`src/rtl/ahb_pkg.sv`:
```
// Shared AHB-Lite encodings and the responder state type for the AES scratch SRAM.
package ahb_pkg;

  typedef enum logic [1:0] {
    HTRANS_IDLE   = 2'b00,
    HTRANS_BUSY   = 2'b01,
    HTRANS_NONSEQ = 2'b10,
    HTRANS_SEQ    = 2'b11
  } htrans_e;

  localparam logic [2:0] HSIZE_WORD  = 3'b010;
  localparam logic       HRESP_OKAY  = 1'b0;
  localparam logic       HRESP_ERROR = 1'b1;

  typedef enum logic [2:0] {
    ST_IDLE = 3'd0,
    ST_WAIT = 3'd1,
    ST_DATA = 3'd2,
    ST_ERR1 = 3'd3,
    ST_ERR2 = 3'd4
  } slv_state_e;

  // NONSEQ and SEQ are the only transfer types that start a data phase.
  function automatic logic is_active(input logic [1:0] trans);
    return (trans == HTRANS_NONSEQ) || (trans == HTRANS_SEQ);
  endfunction

endpackage

```
`src/rtl/ahb_slave_regfile.sv`:
```
// Word-wide scratch array: async clear, one synchronous write port, one combinational read port.
module ahb_slave_regfile
  import ahb_pkg::*;
#(
  parameter int unsigned DEPTH = 64,
  parameter int unsigned IDXW  = 6
) (
  input  logic            hclk,
  input  logic            hrst,
  input  logic            we,
  input  logic [IDXW-1:0] windex,
  input  logic [31:0]     wdata,
  input  logic [IDXW-1:0] rindex,
  output logic [31:0]     rdata
);

  logic [31:0] mem_q [DEPTH];
  logic [31:0] mem_d [DEPTH];

  // Next-state of every word: only the addressed word takes new data.
  always_comb begin
    for (int i = 0; i < int'(DEPTH); i++) begin
      mem_d[i] = (we && (windex == IDXW'(i))) ? wdata : mem_q[i];
    end
  end

  // Storage register with asynchronous clear.
  always_ff @(posedge hclk or negedge hrst) begin
    if (!hrst) begin
      for (int i = 0; i < int'(DEPTH); i++) begin
        mem_q[i] <= 32'h0000_0000;
      end
    end else begin
      for (int i = 0; i < int'(DEPTH); i++) begin
        mem_q[i] <= mem_d[i];
      end
    end
  end

  assign rdata = mem_q[rindex];

endmodule

```
`src/rtl/ahb_slave_sram.sv`:
```
// AHB-Lite single-word responder with programmable wait states and two-cycle ERROR response.
module ahb_slave_sram
  import ahb_pkg::*;
#(
  parameter logic [31:0] ADDR_BASE   = 32'h0000_0000,
  parameter int unsigned DEPTH       = 64,
  parameter int unsigned WAIT_STATES = 1
) (
  input  logic        hclk,
  input  logic        hrst,
  input  logic        hsel,
  input  logic [31:0] haddr,
  input  logic [1:0]  htrans,
  input  logic        hwrite,
  input  logic [2:0]  hsize,
  input  logic [31:0] hwdata,
  output logic [31:0] hrdata,
  output logic        hready,
  output logic        hresp
);

  localparam int unsigned IDXW = $clog2(DEPTH);

  slv_state_e      state_q, state_d;
  logic [IDXW-1:0] idx_q, idx_d;
  logic            write_q, write_d;
  logic [2:0]      cnt_q, cnt_d;

  logic [31:0]     offset_s;
  logic            accept_s;
  logic            legal_s;
  logic            we_s;
  logic [31:0]     rdata_s;

  // Unsigned wrap makes addresses below ADDR_BASE look huge, hence out of range.
  assign offset_s = haddr - ADDR_BASE;
  assign accept_s = hready & hsel & is_active(htrans);
  assign legal_s  = (hsize == HSIZE_WORD) && (haddr[1:0] == 2'b00) &&
                    ((offset_s >> 2) < 32'(DEPTH));

  // Next-state, address-phase capture and wait counter.
  always_comb begin
    state_d = state_q;
    idx_d   = idx_q;
    write_d = write_q;
    cnt_d   = cnt_q;
    case (state_q)
      ST_IDLE, ST_DATA, ST_ERR2: begin
        if (accept_s) begin
          if (legal_s) begin
            idx_d   = offset_s[IDXW+1:2];
            write_d = hwrite;
            if (WAIT_STATES > 0) begin
              state_d = ST_WAIT;
              cnt_d   = 3'(WAIT_STATES - 1);
            end else begin
              state_d = ST_DATA;
            end
          end else begin
            state_d = ST_ERR1;
          end
        end else begin
          state_d = ST_IDLE;
        end
      end
      ST_WAIT: begin
        if (cnt_q == 3'd0) begin
          state_d = ST_DATA;
        end else begin
          cnt_d = cnt_q - 3'd1;
        end
      end
      ST_ERR1: begin
        state_d = ST_ERR2;
      end
      default: begin
        state_d = ST_IDLE;
      end
    endcase
  end

  // Control state register.
  always_ff @(posedge hclk or negedge hrst) begin
    if (!hrst) begin
      state_q <= ST_IDLE;
      idx_q   <= {IDXW{1'b0}};
      write_q <= 1'b0;
      cnt_q   <= 3'd0;
    end else begin
      state_q <= state_d;
      idx_q   <= idx_d;
      write_q <= write_d;
      cnt_q   <= cnt_d;
    end
  end

  // Bus responses decode straight from the state flops.
  always_comb begin
    hready = !((state_q == ST_WAIT) || (state_q == ST_ERR1));
    if ((state_q == ST_ERR1) || (state_q == ST_ERR2)) begin
      hresp = HRESP_ERROR;
    end else begin
      hresp = HRESP_OKAY;
    end
    if ((state_q == ST_DATA) && !write_q) begin
      hrdata = rdata_s;
    end else begin
      hrdata = 32'h0000_0000;
    end
  end

  // The write lands on the edge that ends DATA, the same edge that may accept the next transfer.
  assign we_s = (state_q == ST_DATA) && write_q;

  ahb_slave_regfile #(
    .DEPTH (DEPTH),
    .IDXW  (IDXW)
  ) u_regfile (
    .hclk   (hclk),
    .hrst   (hrst),
    .we     (we_s),
    .windex (idx_q),
    .wdata  (hwdata),
    .rindex (idx_q),
    .rdata  (rdata_s)
  );

endmodule

```
`config.mk`:
```
export PLATFORM = asap7
export DESIGN_NAME = ahb_slave_sram
export DESIGN_NICKNAME = d
export VERILOG_FILES = /design/src/rtl/ahb_pkg.sv /design/src/rtl/ahb_slave_regfile.sv /design/src/rtl/ahb_slave_sram.sv
export SDC_FILE = /design/constraint.sdc
export NUM_CORES = 2
export LEC_CHECK = 0
export BUFFER_PORTS_ARGS = -buffer_cell BUFx3_ASAP7_75t_R
export CAP_MARGIN = 20
export CORE_UTILIZATION = 48
export CORNER = BC
export CTS_CLUSTER_DIAMETER = 5
export DETAILED_ROUTE_END_ITERATION = 7
export PLACE_DENSITY = 0.77
export SLEW_MARGIN = 20
export SYNTH_ARGS = -nofsm -noshare
export SYNTH_HDL_FRONTEND = slang
export SYNTH_SLANG_ARGS = --single-unit
```
`constraint.sdc`:
```
# times in ps, capacitances in fF
create_clock -name hclk -period 260 [get_ports hclk]
set_input_delay 39 -clock hclk [delete_from_list [all_inputs] [get_ports hclk]]
set_output_delay 39 -clock hclk [all_outputs]
set_load 2 [all_outputs]
```
After elaboration in Yosys (flattened, before gate mapping)
Index checks and enable logic that the tools add are counted.

Flip-flop bits (word level): 2061. Word-level logic and storage cells: 242.

Add/subtract/negate cells: 1. $lt $le $gt $ge: 2. Equal/unequal tests: 74. Multiplexer cells: 13. Bitwise gates (word level): 3. Reductions and logical operators: 81.

Operator list (number): 32-bit binary-select mux with 6-bit select (1); 6-bit equality test, second input constant (32); 6-bit by 5-bit equality test with 1-bit output, second input constant (16); 32-bit two-way mux (3); 1-bit logical AND (68); 6-bit by 4-bit equality test with 1-bit output, second input constant (8); 30-bit by 7-bit < comparator with 1-bit output, second input constant (1); 6-bit by 3-bit equality test with 1-bit output, second input constant (4); 3-bit two-way mux (5); 6-bit by 2-bit equality test with 1-bit output, second input constant (2); 3-bit by 2-bit equality test with 1-bit output, second input constant (3); 3-bit case mux with 3 select lines (1); 2-bit != test, second input constant (4); 7-bit >= comparator, second input constant (1); 6-bit NOT with 7-bit output (1); 6-bit by 1-bit equality test with 1-bit output, second input constant (1); 3-bit zero test (2); 6-bit zero test (1); 3-bit case mux with 2 select lines (1); 2-bit equality test, second input constant (2); 4-bit AND reduction (1); 3-bit by 1-bit equality test with 1-bit output, second input constant (1); 3-bit equality test, second input constant (1); 1-bit logical OR (3); other kinds (9) (11).

Longest topological paths before layout
Depth in word-level cells: 7. Gate-level depth with buffers: 10. Mapped depth without buffers: 6.

Cells and area by module
Synthesis repeated with hierarchy kept, for this count alone.

Cell total of the unflattened synthesis: 10787. Area, all modules: 1548.906 um2.

By module, submodules not included: ahb_slave_regfile (times used 1, cells an instance 10677, area each 1535.201 um2, seq. area each 776.356 um2); ahb_slave_sram (times used 1, cells an instance 110, area each 13.705 um2, seq. area each 4.928 um2).

Worst setup path after synthesis
No wires, ideal clock.

Path kind: flip-flop to output port. Start point: reg idx_q[1]. End point: out hrdata[10]. Data arrival time: 215.7 ps. Slack: 5.3 ps. Stages on the path, launching flop included: 11. Path buffers: 4. Path through: DFFASRHQNx1 -> BUFx4f -> BUFx12f -> INVx3 -> BUFx3 -> BUFx2 -> NAND2x1 -> AO33x2 -> OR4x1 -> AND4x1 -> AO21x1.

Longest elaborated chain between the ends: 5.

RTL lines: from (decl) (line ahb_slave_sram.sv:25) `logic [IDXW-1:0] idx_q, idx_d;`; from (signal assigned) (line ahb_slave_sram.sv:86) `idx_q <= {IDXW{1'b0}};`; from (signal assigned) (line ahb_slave_sram.sv:91) `idx_q <= idx_d;`; 6-bit NOT with 7-bit output (not written as such) (line ahb_slave_regfile.sv:40) `assign rdata = mem_q[rindex];`; 32-bit binary-select mux with 6-bit select (line ahb_slave_regfile.sv:40); 32-bit two-way mux (not written as such) (2 in series) (line ahb_slave_regfile.sv:40); 32-bit two-way mux (line ahb_slave_sram.sv:105) `if ((state_q == ST_DATA) && !write_q) begin`; to (decl) (line ahb_slave_sram.sv:17) `output logic [31:0] hrdata,`.

No other way between the ends. The select of a mux whose other input is x is not followed.

Worst setup path in the final report
Start point: reg idx_q[1]. End point: out hrdata[6].

Same word-level chain as after synthesis.

==> results by group <==
Synth
  • Largest cells by area after synthesis: DFFASRHQNx1 (50%), AO21x1 (12%), NOR2x1 (10%), OA211x2 (6.7%), NAND2x1 (6.6%)
  • Post-synthesis register bit count: a little over 2k
  • Synth warn: 1
  • Mapped Area: between 0.0015 and 0.002 sq mm
  • Area leader, netlist: DFFASRHQNx1
  • Avg Cell Area, Syn: 0.143 sq um
  • Cells after Synth: 10.9k
  • Post-synth top area share: between 50 and 60%
  • Register area share after synthesis: about 50%
  • Distinct cells, synth: 30

Worst setup path
  • Worst Path Arrival: about 390 ps
  • Worst Path Max Fanout: 46
  • Crit-path most repeated cell: BUFx6f
  • Critical path class: flip-flop to primary output
  • Critical path's top delay family: buffers and inverters
  • Crit. path cell count: 10
  • Crit end category: primary output
  • Worst path slowest cell: DFFASRHQNx1
  • CP Data Required Time: roughly 220 ps
  • Largest stage delay, worst path: around 45 ps
  • Crit path launch type: flip-flop
  • Crit-path cells: BUFx6f -> BUFx6f -> BUFx24 -> NAND2x1 -> OA211x2 -> OA33x2 -> AND3x1 -> OR2x2 -> AO21x1 -> BUFx3
  • R2R cell count: 10
  • CP bufs+invs: 4

Layout
  • Most frequent cells in the layout: AO21x1 (2,078), DFFASRHQNx1 (2,061), TIEHIx1 (2,061)
  • Core Util, Final: about 57%
  • Area grow syn2layout: 19.0%
  • Commonest non-fill, non-tap cell in the layout: AO21x1
  • Nets: around 13k
  • Ant diodes: 0
  • Post-Layout Cell Count: ~14k
  • Share of cells above drive strength 1: between 20% and 30%

Pwr
  • Leak pwr: around 1.1 uW
  • Final Power: roughly 28,000 uW
  • VDD IR-drop max: between 10 and 15 mV
  • P per Cell Area: 15,000 mW/mm^2

Timing
  • Final setup vio count: 1,465
  • Min Tclk post-route: approximately 430 ps
  • Hold Vio Cnt, Final: 0
  • Clock skew: 14.2 ps
  • Final TNS setup: -18,420 ps
  • Tightest hold margin: between 10 and 15 ps
  • Slew Limit Fails: 0
  • Actual slew at the worst max-slew pin: about 230 ps
  • Final WS setup: -172 ps
  • Maximum clock frequency: approximately 2300 MHz
  • Fraction of the cycle the final worst path needs: 166%
  • Slew headroom: between 20% and 30%
  • RSZ-0062 raised after global routing: yes

Hold path
  • Worst min-delay path class: primary input to flip-flop
  • Hold path depth: 4

Floorplan
  • Die area: about 0.0035 sq mm
  • Core footprint: between 0.003 and 0.004 sq mm
  • Io pins: approximately 110
  • Die height: about 59 um
  • Row count: 210
  • Die width: about 59 um
  • Initial core utilization: between 40% and 50%

Detailed routing
  • Top Metal Used: M6
  • Routed wl M3: between 20,000 and 25,000 um
  • TritonRoute pass-1 iters: 5
  • Post-route ant nets: 0
  • Detailed-routed wire length on M4: ~6400 um
  • Final WL: ~40,000 um
  • Iter 0 DRT Violations: approximately 3.6k
  • DR vias: about 110k
  • Via density: about 8
  • WL M2: roughly 11,000 um
  • Wire per inst: around 2.8 um
  • Drt drc: 0

Global route
  • Overall Global Routing Usage: approximately an eighth
  • First-pass GRT wire length: approximately 59,000 um
  • Total grt overflow: 0
  • Vias in the first global route: around 100k
  • Pin count of the biggest net entering global routing: 93

Clocking
  • CTS tree: done
  • CTS buffer count: 241
  • Worst-path clk slew: between 10 and 15 ps
  • CTS Buffer Depth: 4
  • Worst skew pair latency: between 100 and 150 ps
  • CTS H-tree lvls: 4
  • Clock root cell: BUFx16f
  • Clk sinks: between 2k and 2.5k

Outcome
  • Failing checks: negative setup slack
  • Status: finished with violations

Placed design
  • I/O Buffers: roughly 110
  • Routability Congestion: around 0.59
  • # placed instances: around 13k
  • Final HPWL DP: 26,200 um

Job
  • Max Cap Viol: 0
-- worst paths after layout --
kind | from | endpoint | slack [ps]
max in group asynchronous | hrst | u_regfile.mem_q[420] | 74
hold / removal | hwdata[14] | u_regfile.mem_q[462] | 12
setup / recovery | idx_q[1] | hrdata[6] | -172
setup reg to reg | idx_q[1] | u_regfile.mem_q[1213] | -31
hold reg to reg | u_regfile.mem_q[1854] | u_regfile.mem_q[1854] | 48
min in group asynchronous | hrst | u_regfile.mem_q[13] | 23
-- synthesized netlist by cell type --
library cell     n
BUFx2          825
AND4x1         181
NAND2x1       1171
INVx2            1
AND3x4           1
AOI21x1          1
OAI21x1          1
OR5x1            3
BUFx3          191
OR4x1           69
OR3x1            4
AND2x4           1
AO33x2          64
OA33x2         192
BUFx12f         13
OA211x2        897
NOR2x1        1795
INVx1          909
AND3x1         237
OA21x2           9
OR2x2           34
INVx3            1
AO21x1        2084
BUFx6f          72
BUFx4f          20
NOR2x2           1
AND2x2          13
DFFASRHQNx1   2061
NAND3x1          4
TIEHIx1          1
-- worst reg2reg max path, delay by kind of cell (launching register included) --
| kind | cells | stage delay, ps |
|---|---|---|
| compound gates | 1 | 18 |
| flops | 1 | 45 |
| simple gates | 3 | 94 |
| buf+inv | 6 | 119 |
-- area by class of cell --
type	instances	area, sq um
clock buffers	282	111
clock inverters	161	30.6
fillers	14557	1380
inverters	911	40.0
multi-input cells	6762	639
flip-flops and latches	2061	781
well taps	632	18.4
tie cells	2061	90.1
repair buffers	1202	135
-- cell families after synthesis --
logic type	Yosys count	synth area share, %
AOI/OAI and AO/OA	3248	21.0
buffers and inverters	2032	8.57
DFF	2061	50.4
other	1	0.00282
and+or+nand+nor	3514	20.1
-- timing repair --
action | in CTS | in global routing
setup buffers | 6 | 3
hold endpoints to repair | 3198 | 10
hold buffers | 187 | 1
resized for setup | 35 | 42
cloned | 0 | 1
setup endpoints to repair | 1512 | 1653
pin swaps | 1 | 3
-- registers in the layout (all words and copies together), names as in the netlist --
| register | count |
|---|---|
| u_regfile.mem_q | 2048 |
| idx_q | 6 |
| cnt_q | 3 |
| state_q | 3 |
| write_q | 1 |
-- stage by stage --
| step | instance area [sq um] | setup WS, ps |
|---|---|---|
| 2_1_floorplan | 1640 | 5.28 |
| 3_5_place_dp | 1680 | -53.8 |
| 5_1_grt | 1850 | -180 |
| 4_1_cts | 1840 | -183 |
| 3_3_place_gp | 1680 | -54.8 |
| 6_report | 1850 | -172 |
-- routing by layer --
| metal | vias up | global-route usage [%] |
|---|---|---|
| M7 | - | 0 |
| M6 | 0 | 0 |
| M5 | 24 | 2.49 |
| M4 | 846 | 2.99 |
| M3 | 10374 | 28.8 |
| M2 | 63300 | 30.9 |
| M1 | 39108 | - |
-- power by group --
part	switching, uW	leakage (uW)	internal (uW)
Clock	6340	0.129	13400
Sequential	43.1	0.205	6570
Combinational	945	0.752	339
Total	7330	1.09	20300
Note: power is estimated with default switching activity, not from simulation.
